File: config.mk
export PLATFORM = asap7
export DESIGN_NAME = load_store_ctrl
export DESIGN_NICKNAME = d
export VERILOG_FILES = /design/src/rtl/load_store_ctrl.sv
export SDC_FILE = /design/constraint.sdc
export NUM_CORES = 1
export LEC_CHECK = 0
export ABC_AREA = 1
export BUFFER_PORTS_ARGS = -buffer_cell BUFx2_ASAP7_75t_R
export CORE_MARGIN = 1.2
export CORE_UTILIZATION = 59
export CORNER = TC
export DETAILED_ROUTE_END_ITERATION = 10
export HOLD_SLACK_MARGIN = 3.0
export PLACE_DENSITY_LB_ADDON = 0.1
export SYNTH_ARGS = -nofsm -noshare
export SYNTH_HDL_FRONTEND = slang
export SYNTH_SLANG_ARGS = --single-unit
File: constraint.sdc
# times in ps, capacitances in fF
create_clock -name clk_i -period 420 [get_ports clk_i]
set_input_delay 0 -clock clk_i [delete_from_list [all_inputs] [get_ports clk_i]]
set_output_delay 0 -clock clk_i [all_outputs]
set_load 2 [all_outputs]
File: src/rtl/load_store_ctrl.sv
// Load/store controller: validates a load or store, runs the memory req/ack
// handshake with a timeout, and returns lane-aligned, extended load data.
module load_store_ctrl #(
    parameter int unsigned TIMEOUT_CYCLES = 255
) (
    input  logic        clk_i,
    input  logic        rst_n_i,
    input  logic        ld_req_i,
    input  logic        st_req_i,
    input  logic [2:0]  funct3_i,
    input  logic [31:0] addr_i,
    input  logic [31:0] wdata_i,
    output logic        stall_o,
    output logic        done_o,
    output logic [31:0] rdata_o,
    output logic        err_o,
    output logic [1:0]  err_cause_o,
    output logic        mem_req_o,
    output logic        mem_we_o,
    output logic [31:0] mem_addr_o,
    output logic [3:0]  mem_byte_en_o,
    output logic [31:0] mem_wdata_o,
    input  logic        mem_ack_i,
    input  logic [31:0] mem_rdata_i
);

    localparam int unsigned DW  = 32;
    localparam int unsigned BEW = 4;
    localparam int unsigned CW  = 8;
    localparam int unsigned F3W = 3;

    localparam logic [1:0]    CAUSE_NONE     = 2'b00;
    localparam logic [1:0]    CAUSE_MISALIGN = 2'b01;
    localparam logic [1:0]    CAUSE_ILLEGAL  = 2'b10;
    localparam logic [1:0]    CAUSE_TIMEOUT  = 2'b11;
    localparam logic [CW-1:0] TIMEOUT_LIM    = CW'(TIMEOUT_CYCLES);

    typedef enum logic [1:0] {
        IDLE   = 2'b00,
        ACCESS = 2'b01,
        RESP   = 2'b10
    } state_t;

    state_t          state_q, state_d;
    logic [F3W-1:0]  funct3_q, funct3_d;
    logic [1:0]      off_q, off_d;
    logic [CW-1:0]   cnt_q, cnt_d;
    logic [CW-1:0]   cnt_inc;

    logic            mem_req_d, mem_we_d, done_d, err_d;
    logic [DW-1:0]   mem_addr_d, mem_wdata_d, rdata_d;
    logic [BEW-1:0]  be_d;
    logic [1:0]      cause_d;

    logic            illegal_c, misaligned_c;
    logic [BEW-1:0]  be_c;
    logic [DW-1:0]   wdata_c, load_c;
    logic [7:0]      byte_c;
    logic [15:0]     half_c;

    assign cnt_inc = cnt_q + CW'(1);

    // Fault classification of the incoming request; illegal takes priority
    always_comb begin
        illegal_c = (ld_req_i & st_req_i)
                  | (ld_req_i & ((funct3_i == 3'b011) | (funct3_i == 3'b110) | (funct3_i == 3'b111)))
                  | (st_req_i & (funct3_i >= 3'b011));
        misaligned_c = ((funct3_i[1:0] == 2'b01) & addr_i[0])
                     | ((funct3_i[1:0] == 2'b10) & (addr_i[1:0] != 2'b00));
    end

    // Byte-lane enables and replicated store data for the incoming request
    always_comb begin
        be_c    = 4'b1111;
        wdata_c = wdata_i;
        case (funct3_i[1:0])
            2'b00: begin
                be_c    = 4'b0001 << addr_i[1:0];
                wdata_c = {4{wdata_i[7:0]}};
            end
            2'b01: begin
                be_c    = 4'b0011 << addr_i[1:0];
                wdata_c = {2{wdata_i[15:0]}};
            end
            default: begin
                be_c    = 4'b1111;
                wdata_c = wdata_i;
            end
        endcase
    end

    // Lane extraction and sign/zero extension of the returned read word
    always_comb begin
        byte_c = mem_rdata_i[7:0];
        case (off_q)
            2'b00:   byte_c = mem_rdata_i[7:0];
            2'b01:   byte_c = mem_rdata_i[15:8];
            2'b10:   byte_c = mem_rdata_i[23:16];
            default: byte_c = mem_rdata_i[31:24];
        endcase
        half_c = off_q[1] ? mem_rdata_i[31:16] : mem_rdata_i[15:0];
        case (funct3_q)
            3'b000:  load_c = {{24{byte_c[7]}}, byte_c};
            3'b001:  load_c = {{16{half_c[15]}}, half_c};
            3'b100:  load_c = {24'd0, byte_c};
            3'b101:  load_c = {16'd0, half_c};
            default: load_c = mem_rdata_i;
        endcase
    end

    // Next-state and next-output logic
    always_comb begin
        state_d     = state_q;
        funct3_d    = funct3_q;
        off_d       = off_q;
        cnt_d       = cnt_q;
        mem_req_d   = 1'b0;
        mem_we_d    = 1'b0;
        mem_addr_d  = '0;
        be_d        = '0;
        mem_wdata_d = '0;
        done_d      = 1'b0;
        cause_d     = CAUSE_NONE;
        rdata_d     = '0;
        stall_o     = 1'b0;
        case (state_q)
            IDLE: begin
                stall_o = ld_req_i | st_req_i;
                cnt_d   = '0;
                if (ld_req_i | st_req_i) begin
                    funct3_d = funct3_i;
                    off_d    = addr_i[1:0];
                    if (illegal_c) begin
                        state_d = RESP;
                        done_d  = 1'b1;
                        cause_d = CAUSE_ILLEGAL;
                    end else if (misaligned_c) begin
                        state_d = RESP;
                        done_d  = 1'b1;
                        cause_d = CAUSE_MISALIGN;
                    end else begin
                        state_d     = ACCESS;
                        mem_req_d   = 1'b1;
                        mem_we_d    = st_req_i;
                        mem_addr_d  = {addr_i[31:2], 2'b00};
                        be_d        = be_c;
                        mem_wdata_d = wdata_c;
                    end
                end
            end
            ACCESS: begin
                stall_o = 1'b1;
                if (mem_ack_i) begin
                    state_d = RESP;
                    done_d  = 1'b1;
                    cnt_d   = '0;
                    rdata_d = mem_we_o ? '0 : load_c;
                end else if (cnt_inc == TIMEOUT_LIM) begin
                    state_d = RESP;
                    done_d  = 1'b1;
                    cnt_d   = '0;
                    cause_d = CAUSE_TIMEOUT;
                end else begin
                    cnt_d       = cnt_inc;
                    mem_req_d   = 1'b1;
                    mem_we_d    = mem_we_o;
                    mem_addr_d  = mem_addr_o;
                    be_d        = mem_byte_en_o;
                    mem_wdata_d = mem_wdata_o;
                end
            end
            RESP: begin
                state_d = IDLE;
                cnt_d   = '0;
            end
            default: begin
                state_d = IDLE;
                cnt_d   = '0;
            end
        endcase
        err_d = (cause_d != CAUSE_NONE);
    end

    // State register and captured request fields
    always_ff @(posedge clk_i or negedge rst_n_i) begin
        if (!rst_n_i) begin
            state_q  <= IDLE;
            funct3_q <= '0;
            off_q    <= '0;
            cnt_q    <= '0;
        end else begin
            state_q  <= state_d;
            funct3_q <= funct3_d;
            off_q    <= off_d;
            cnt_q    <= cnt_d;
        end
    end

    // Registered memory-side and pipeline-side outputs
    always_ff @(posedge clk_i or negedge rst_n_i) begin
        if (!rst_n_i) begin
            mem_req_o     <= 1'b0;
            mem_we_o      <= 1'b0;
            mem_addr_o    <= '0;
            mem_byte_en_o <= '0;
            mem_wdata_o   <= '0;
            done_o        <= 1'b0;
            err_o         <= 1'b0;
            err_cause_o   <= CAUSE_NONE;
            rdata_o       <= '0;
        end else begin
            mem_req_o     <= mem_req_d;
            mem_we_o      <= mem_we_d;
            mem_addr_o    <= mem_addr_d;
            mem_byte_en_o <= be_d;
            mem_wdata_o   <= mem_wdata_d;
            done_o        <= done_d;
            err_o         <= err_d;
            err_cause_o   <= cause_d;
            rdata_o       <= rdata_d;
        end
    end

endmodule

==> results.json, run 1 <==
{
  "hold_viol": 0,
  "mostFrequentLayoutCells": "BUFx2 (599), NAND2x1 (173), INVx1 (145)",
  "ioPinCount": 211,
  "htreeDepth": 4,
  "fp.dieH_microns": 15.43,
  "slowest_stage": "DFFASRHQNx1",
  "setup_tns_ps": 0,
  "rsz0062_at_grt": "false",
  "status": "finished, final reports clean",
  "area_delta_synth_final_pct": 55.57,
  "post-cts-setup-buffers": 0,
  "detail_route.wirelength_microns": 3856,
  "power.density_nw_per_um2": 8677,
  "synth_comb_area_leader": "simple AND/OR/NAND/NOR gates",
  "synth_area_per_cell_sq_um": 0.1343,
  "postLayoutCoreUtil": 0.9479,
  "drt_iter0_markers": 264,
  "max-clock-path-buffers": 2,
  "cts_sinks": 119,
  "grt_pass1_wl_microns": 4383,
  "path_clk_slew_ps": 14,
  "synth-compound-area-share": 0.1289,
  "critPathArrivalTime_ps": 448,
  "fin_crit_ps": 383.3,
  "layout-drive-gt1-share": 0.5317,
  "relSlewSlack": 0.2692,
  "r2r_setup_slack_ps": 37,
  "die_w_microns": 15.43,
  "portBuffers": 208,
  "crit_path_start": "state_q[0]",
  "ys_seq_elements": 119,
  "firstDrtPassIters": 4,
  "ys_seq_area_frac": 0.4502,
  "grt_overflow": 0,
  "nNetsFinal": 1573,
  "max_stage_delay_ps": 72,
  "reg2regPathDepth": 10,
  "row_count": 47,
  "async_reset_ff_frac": 1.000,
  "max_cap_violations": 0,
  "dr_total_vias": 10659,
  "leakage_nw": 126.7,
  "synthXorXnorAreaFrac": 0.008002,
  "grt_pass1_vias": 8650,
  "hold_path_class": "in2async",
  "timing.critical_path.cells": "NAND2x1 -> AO21x1 -> BUFx2 -> BUFx3 -> NOR2x1 -> BUFx3 -> NAND2x1 -> BUFx2 -> NAND2x1 -> BUFx2",
  "synth_fa_ha_area_frac": 0,
  "nFillCells": 361,
  "max_freq_mhz": 2609,
  "yosys_warnings": 1,
  "cp.required_ps": 485,
  "dpl.hpwl_microns": 1587,
  "design.die.area_sq_um": 238.1,
  "path_class": "reg2reg",
  "period_share": 0.9127,
  "synth_area_sq_um": 100.2,
  "vdd_drop_max_mv": 3.861,
  "ys_top_cells_by_area": "DFFASRHQNx1 (45%), NAND2x1 (15%), NAND2x2 (9.0%)",
  "antenna_cells": 0,
  "ys_types": 30,
  "yosys.area_share.simple": 0.3186,
  "ctsRootBufferMaster": "BUFx4",
  "drc": 0,
  "tightest_slew_ps": 233.9,
  "postRouteAntennaNets": 0,
  "fin_worst_skew_ps": 5.452,
  "r2r-end": "mem_addr_o[23]",
  "vias_per_cell": 6.763,
  "synth_ff_type": "DFFASRHQNx1",
  "synthDominantCellAreaShare": 0.4502,
  "rr_startpoint": "state_q[0]",
  "start_util": 0.6093,
  "layout_commonest_cell": "BUFx2",
  "cts_made_buffers": 17,
  "syn_inst": 746,
  "critPathCaptureType": "flip-flop",
  "gp_congestion": 0.5903,
  "setup_viol": 0,
  "cts_tree": "done",
  "crit_fanout": 31,
  "post_drt_wl_per_cell_microns": 2.447,
  "yosysTopAreaCell": "DFFASRHQNx1",
  "critPathLaunchType": "flip-flop",
  "core-area_sq_um": 164.5,
  "timing.final.max_slew_violations": 0,
  "track_usage": 0.1434,
  "insertion_delay_ps": 84,
  "grt_max_degree": 70
}
[Yosys cell counts (all sizes together), types with 2 or more instances]
| cell | count |
|---|---|
| DFFASRHQN | 119 |
| XNOR2 | 2 |
| AND3 | 2 |
| XOR2 | 3 |
| NAND3 | 2 |
| OA211 | 5 |
| NOR3 | 5 |
| NAND2 | 235 |
| OAI21 | 9 |
| AOI21 | 25 |
| INV | 146 |
| NOR2 | 25 |
| OA22 | 2 |
| AND2 | 41 |
| BUF | 30 |
| AOI211 | 2 |
| OA21 | 23 |
| AO21 | 60 |
| OR3 | 5 |
[final cells by class]
cell class,instances,area [sq um],share of cell area
multi-input combinational,449,45.65,0.2928
timing repair buffer,615,45.33,0.2908
sequential,119,45.11,0.2894
inverter,146,6.401,0.04106
tie,121,5.293,0.03395
clock buffer,27,5.001,0.03208
tap,94,2.741,0.01758
clock inverter,5,0.3645,0.002338
[repair_timing]
| item | CTS | global route |
|---|---|---|
| hold endpoints to repair | 167 | 56 |
| resized for setup | 0 | 0 |
| hold buffers | 239 | 151 |
[worst max path at each step]
stage                             to  slack (ps)  cells past startpoint
floorplan           mem_byte_en_o[2]         122                      8
finish                mem_addr_o[23]          37                     10
CTS                   mem_wdata_o[6]          65                      8
detailed placement    mem_addr_o[26]          80                      7
global placement      mem_addr_o[29]          86                      7
global route          mem_wdata_o[3]          32                     10
[critical path, delay by kind of cell, from the launching register on]
kind	cells	cell delay, ps
flip-flops	1	72
buffers and inverters	5	157
AND/OR/NAND/NOR	4	88
AO/OA/AOI/OAI	1	27
[kinds of logic (layout without fill, tap and decap cells)]
logic type	Yosys count	in the layout
AO/OA/AOI/OAI	127	127
XOR/XNOR	5	5
buffers and inverters	176	793
flip-flops	119	119
other	2	121
AND/OR/NAND/NOR	317	317
[through the flow]
| step | area, sq um | hold WS, ps | power, W | setup WS (ps) | cells |
|---|---|---|---|---|---|
| after floorplan | 105.4 | -21.16 | 0.0007000 | 121.5 | 865 |
| after global placement | 122.1 | 25.80 | 0.0008021 | 85.54 | 1154 |
| after detailed placement | 122.1 | 26.13 | 0.0008052 | 80.32 | 1154 |
| after CTS | 144.9 | -44.30 | 0.001253 | 64.53 | 1425 |
| after global routing | 155.9 | 5.391 | 0.001377 | 32.32 | 1576 |
| final | 155.9 | 5.919 | 0.001353 | 36.66 | 1576 |
[sequential cells by signal, summed over array words and instances, names as in the netlist]
signal and flops:
off_q 2, rdata_o 32, mem_we_o 1, mem_req_o 1, mem_byte_en_o 4, err_cause_o 2
state_q 2, done_o 1, mem_addr_o 30, err_o 1, mem_wdata_o 32, funct3_q 3
cnt_q 8
[power by group]
| group | leakage, nW | switching, W | internal (W) |
|---|---|---|---|
| Sequential | 17.5 | 0.0000280 | 0.000297 |
| Combinational | 102 | 0.000373 | 0.000264 |
| Clock | 7.67 | 0.000146 | 0.000244 |
[metal layers]
metal	vias up	wire, microns	GRT usage
M5	2	250	0.05441
M2	5423	942	0.2814
M4	265	583	0.05553
M3	1418	2079	0.3077
M7	-	1	0
M1	3549	-	-
M6	2	0	0
Note: power is estimated with default switching activity, not from simulation.
==> inputs of run 2 (changes only) <==
--- a/config.mk
+++ b/config.mk
@@ -7,6 +7,5 @@
 export LEC_CHECK = 0
-export ABC_AREA = 1
 export BUFFER_PORTS_ARGS = -buffer_cell BUFx2_ASAP7_75t_R
 export CORE_MARGIN = 1.2
-export CORE_UTILIZATION = 59
+export CORE_UTILIZATION = 30
 export CORNER = TC
==> constraint.sdc (replaced) <==
# times in ps, capacitances in fF
create_clock -name clk_i -period 420 [get_ports clk_i]
set_input_delay 21 -clock clk_i [delete_from_list [all_inputs] [get_ports clk_i]]
set_output_delay 21 -clock clk_i [all_outputs]
set_load 2 [all_outputs]
==> run 2 against run 1 <==
  * Routed wire length down 37%
  * First-iteration DRC count decreased by 23%
  * Clock power decreased by 5.4%
  * Synthesized cell count decreased by 19%
  * Global-route usage is 6.5 points lower
  * Combinational power is 22% lower
  * Critical endpoint is now mem_addr_o[2]
  * Highest routed layer is now M6
  * Final cell count shrank 17%
  * Hold slack improved by 1.1 ps
  * Clock skew fell by 0.23 ps
  * Largest power group unchanged
==> results.json, run 2 <==
{
  "power.density_nw_per_um2": 9138,
  "relSlewSlack": 0.2720,
  "nNetsFinal": 1280,
  "ys_top_cells_by_area": "DFFASRHQNx1 (53%), AO32x1 (8.0%), INVx1 (6.5%)",
  "synthTopCellsByCount": "INVx1 (128), DFFASRHQNx1 (119), AO32x1 (59), OA21x2 (45), AND2x2 (44)",
  "firstDrtPassIters": 4,
  "synth_most_common_cell": "INVx1",
  "placed_cell_area_sq_um": 107.4,
  "post-cts-setup-buffers": 0,
  "max_freq_mhz": 3038,
  "syn_inst": 603,
  "cts_tree": "done",
  "ys_seq_area_frac": 0.5256,
  "max_cap_violations": 0,
  "design_area_sq_um": 131.5,
  "synth_area_per_cell_sq_um": 0.1423,
  "post_drt_wl_per_cell_microns": 1.851,
  "antenna_cells": 0,
  "cts_made_buffers": 17,
  "drt_iter0_markers": 204,
  "critPathCaptureType": "flip-flop",
  "insertion_delay_ps": 83,
  "hold_path_class": "in2reg",
  "layout_commonest_cell": "BUFx2",
  "critPathArrivalTime_ps": 405,
  "path_class": "reg2reg",
  "core-area_sq_um": 282.0,
  "htreeDepth": 4,
  "grt_max_degree": 107,
  "design.die.area_sq_um": 373.0,
  "max-clock-path-buffers": 2,
  "layout-drive-gt1-share": 0.5383,
  "setup_tns_ps": 0,
  "tightest_slew_ps": 233.0,
  "yosysTopAreaCell": "DFFASRHQNx1",
  "cts_sinks": 119,
  "die_w_microns": 19.31,
  "fin_worst_skew_ps": 5.218,
  "detail_route.wirelength_microns": 2430,
  "fin_crit_ps": 329.2,
  "synthDominantCellAreaShare": 0.5256,
  "setup_viol": 0,
  "yosys_warnings": 1,
  "vias_per_cell": 5.994,
  "postRouteAntennaNets": 0,
  "grt_pass1_wl_microns": 3706,
  "area_delta_synth_final_pct": 53.25,
  "ctsRootBufferMaster": "BUFx4",
  "ys_types": 27,
  "portBuffers": 208,
  "fp.dieH_microns": 19.31,
  "synth_ff_type": "DFFASRHQNx1",
  "ys_seq_elements": 119,
  "timing.final.max_slew_violations": 0,
  "hold_viol": 0,
  "gp_congestion": 0.5291,
  "crit_fanout": 38,
  "r2r_setup_slack_ps": 91,
  "whs_ps": 7.058,
  "status": "finished, final reports clean",
  "track_usage": 0.07844,
  "grt_overflow": 0,
  "largestRegisters": "mem_wdata_o: 32 flops, rdata_o: 32 flops, mem_addr_o: 30 flops",
  "leakage_nw": 99.13,
  "path_clk_slew_ps": 14,
  "async_reset_ff_frac": 1.000,
  "cp.required_ps": 496,
  "vdd_drop_max_mv": 3.783,
  "drc": 0,
  "dpl.hpwl_microns": 1630,
  "critPathLaunchType": "flip-flop",
  "grt_pass1_vias": 7504,
  "rsz0062_at_grt": "false",
  "mostFrequentLayoutCells": "BUFx2 (470), INVx1 (128), DFFASRHQNx1 (119), TIEHIx1 (119), AO32x1 (59)",
  "ioPinCount": 211,
  "period_share": 0.7838,
  "postLayoutCoreUtil": 0.4664,
  "row_count": 62,
  "dr_total_vias": 7870,
  "synth_area_sq_um": 85.83,
  "start_util": 0.3043
}
==> run 2: changes by cell type after synthesis, sizes merged, moves of 16 or more <==
cell | previous run | this run
INV | 146 | 130
AOI21 | 25 | 8
AO32 | 0 | 59
OA211 | 5 | 28
NAND2 | 235 | 36
OA21 | 23 | 45
AO21 | 60 | 41
==> run 2: critical path: stages, from the launching register on <==
cell and delay, ps:
DFFASRHQNx1 71, OR4x1 43, OR5x1 59, INVx2 19, NOR2x2 21, BUFx6f 31
AO32x1 44, BUFx2 19
==> run 2: path summary, 6_finish.rpt <==
kind	from	to	cells past startpoint
hold / removal	wdata_i[5]	mem_wdata_o[13]	4
setup / recovery	cnt_q[4]	mem_addr_o[2]	7
min in group asynchronous	rst_n_i	mem_wdata_o[16]	5
max in group asynchronous	rst_n_i	cnt_q[2]	5
setup reg to reg	cnt_q[4]	mem_addr_o[2]	7
hold reg to reg	mem_wdata_o[26]	mem_wdata_o[26]	1
==> run 2: cells by family after synthesis <==
| logic type | count (synthesis) | synth area share |
|---|---|---|
| xor+xnor | 2 | 0.003737 |
| buf+inv | 173 | 0.1070 |
| other cells | 2 | 0.001019 |
| flops | 119 | 0.5256 |
| simple gates | 112 | 0.1162 |
| compound gates | 195 | 0.2465 |
==> run 2: timing repair <==
item / 4_1_cts / 5_1_grt
endpoints found under the setup margin: 0 / 0
hold buffers: 212 / 49
endpoints found under the hold margin: 227 / 34
resized for setup: 0 / 0
==> run 2: report_power, final <==
group / switching [W] / leakage, nW / total (W) / internal [W]
combinational: 0.000265 / 74.3 / 0.000500 / 0.000236
clock: 0.000151 / 7.22 / 0.000369 / 0.000218
sequential: 0.0000335 / 17.6 / 0.000332 / 0.000299
total: 0.000449 / 99.1 / 0.00120 / 0.000752
==> run 2: cell type report <==
class / count / area (sq um)
timing repair buffer: 478 / 35.28
tap: 124 / 3.616
clock inverter: 9 / 0.7727
tie: 121 / 5.293
multi-input combinational: 309 / 31.45
fill: 1557 / 150.5
sequential: 119 / 45.11
clock buffer: 23 / 4.301
inverter: 130 / 5.715
==> run 2: through the flow <==
step | worst slack (ps) | total power (W) | std cells
6_report | 90.79 | 0.001202 | 1313
5_1_grt | 81.16 | 0.001250 | 1313
4_1_cts | 94.21 | 0.001203 | 1264
3_5_place_dp | 112.9 | 0.0007853 | 1020
3_3_place_gp | 116.4 | 0.0007862 | 1020
2_1_floorplan | 144.7 | 0.0006805 | 722
==> run 2: metal layers <==
metal	vias to the layer above	wire length (microns)	global-route usage
M2	4282	938	0.1693
M3	432	1107	0.1485
M5	2	98	0.02384
M1	3040	-	-
M4	114	281	0.04516
M7	-	0	0
M6	0	3	0
==> inputs of run 3 (changes only) <==
Clock period 420 ps to 290 ps, I/O delays scaled along.
==> run 3 against run 2 <==
  * Clock skew grew 0.39 ps
  * Via count increased by 5.9%
  * Sequential share of layout area decreased by 1.3 points
  * Count of clock-buffer cells in the layout shrank 5
  * Global-route usage rose by 0.39 points
  * Sequential power up 40%
  * Register-to-register slack got worse by 83 ps
  * Combinational power is 57% higher
  * Critical endpoint is now mem_addr_o[21]
  * Critical path depth stayed put
  * Routed wire length grew 8.7%
  * Final area increased by 4.1%
==> results.json, run 3 (same netlist as run 2, synthesis figures left out) <==
{
  "core-area_sq_um": 282.0,
  "cp.required_ps": 366,
  "hold_viol": 0,
  "track_usage": 0.08234,
  "dr_total_vias": 8337,
  "cts_made_buffers": 17,
  "die_w_microns": 19.31,
  "fin_worst_skew_ps": 5.606,
  "cts_sinks": 119,
  "layout-drive-gt1-share": 0.5636,
  "design.die.area_sq_um": 373.0,
  "area_delta_synth_final_pct": 59.50,
  "largestRegisters": "mem_wdata_o: 32 flops, rdata_o: 32 flops, mem_addr_o: 30 flops",
  "internal-power_w": 0.001084,
  "leakage_nw": 103.6,
  "post_drt_wl_per_cell_microns": 1.911,
  "vias_per_cell": 6.033,
  "firstDrtPassIters": 4,
  "start_util": 0.3043,
  "critPathArrivalTime_ps": 358,
  "reg2regPathDepth": 7,
  "ctsRootBufferMaster": "BUFx4",
  "layout_commonest_cell": "BUFx2",
  "path_clk_slew_ps": 15,
  "power.density_nw_per_um2": 12850,
  "relSlewSlack": 0.4886,
  "drt_iter0_markers": 176,
  "critPathLaunchType": "flip-flop",
  "combinationalPowerShare": 0.446,
  "p_switching_w": 0.0006752,
  "gp_congestion": 0.5380,
  "period_share": 0.9725,
  "fin_crit_ps": 282.0,
  "antenna_cells": 0,
  "insertion_delay_ps": 84,
  "cts_tree": "done",
  "critPathCaptureType": "flip-flop",
  "fp.dieH_microns": 19.31,
  "setup_tns_ps": 0,
  "setup_viol": 0,
  "r2r_setup_slack_ps": 8,
  "ioPinCount": 211,
  "tightest_slew_ps": 163.7,
  "row_count": 62,
  "vdd_drop_max_mv": 4.535,
  "postRouteAntennaNets": 0,
  "mostFrequentLayoutCells": "BUFx2 (518), INVx1 (128), DFFASRHQNx1 (119), TIEHIx1 (119), AO32x1 (59)",
  "max_cap_violations": 0,
  "timing.final.max_slew_violations": 0,
  "rsz0062_at_grt": "false",
  "max_freq_mhz": 3546,
  "pwr-share-clk": 0.289,
  "grt_max_degree": 54,
  "path_class": "reg2reg",
  "status": "finished, final reports clean",
  "grt_overflow": 0,
  "nNetsFinal": 1350,
  "r2r-end": "mem_addr_o[21]",
  "rr_startpoint": "cnt_q[5]",
  "power_w": 0.001759,
  "htreeDepth": 4,
  "crit_fanout": 5,
  "drc": 0,
  "swShare": 0.3838,
  "portBuffers": 208,
  "grt_pass1_vias": 7479,
  "hold_path_class": "in2async",
  "grt_pass1_wl_microns": 3869,
  "max-clock-path-buffers": 2,
  "detail_route.wirelength_microns": 2641,
  "pre_cts_ws_ps": 5.027,
  "seq_power_share": 0.265,
  "fin_ws_ps": 7.975,
  "dpl.hpwl_microns": 1722
}
## run 3: repair_timing
| action | 4_1_cts | 5_1_grt |
|---|---|---|
| setup buffers | 1 | 2 |
| resized for setup | 0 | 3 |
| endpoints found under the hold margin | 151 | 64 |
| endpoints found under the setup margin | 1 | 76 |
| hold buffers | 216 | 95 |
| pin swaps | 0 | 2 |
## run 3: metal layers
layer,track usage,routed length (microns),vias to the layer above
M1,-,-,3179
M2,0.1862,999,4521
M3,0.1524,1218,509
M4,0.03733,296,128
M5,0.03057,126,0
M6,0,0,0
M7,0,0,-
## run 3: area by class of cell
class	instances	area, sq um
Fill cell	1537	145.1
Sequential cell	119	45.11
Timing Repair Buffer	548	40.91
Multi-Input combinational cell	309	31.48
Inverter	130	5.715
Tie cell	121	5.293
Tap cell	124	3.616
Clock buffer	18	3.572
Clock inverter	13	1.210
## run 3: worst max-delay path: stages (launching register included)
cell and delay, ps:
DFFASRHQNx1 67, OR4x1 40, OR5x1 55, INVx2 18, NOR2x2 21, BUFx6f 24, AO32x1 29, BUFx2 19
## run 3: power by group through the flow
stage               clock (W)  sequential (W)  combinational, W
floorplan                   0        0.000473          0.000512
global placement            0        0.000478          0.000687
detailed placement          0        0.000479          0.000686
CTS                  0.000516        0.000471          0.000754
global route         0.000535        0.000470          0.000828
finish               0.000509        0.000466          0.000784
## run 3: worst max-delay path by stage
| stage | end | from |
|---|---|---|
| after detailed placement | rdata_o[11] | off_q[1] |
| final | mem_addr_o[21] | cnt_q[5] |
| after global routing | mem_addr_o[21] | cnt_q[5] |
| after floorplan | mem_addr_o[21] | cnt_q[2] |
| after CTS | rdata_o[13] | off_q[1] |
| after global placement | rdata_o[9] | off_q[1] |
## run 3: metrics by stage
stage	hold slack (ps)	instances	utilization	area, sq um
after floorplan	-6.663	722	-	91.04
after global placement	35.96	1037	0.3864	109.0
after detailed placement	35.81	1037	0.3864	109.0
after CTS	-17.57	1285	0.4595	129.6
after global routing	3.095	1382	0.4854	136.9
final	4.197	1382	0.4854	136.9
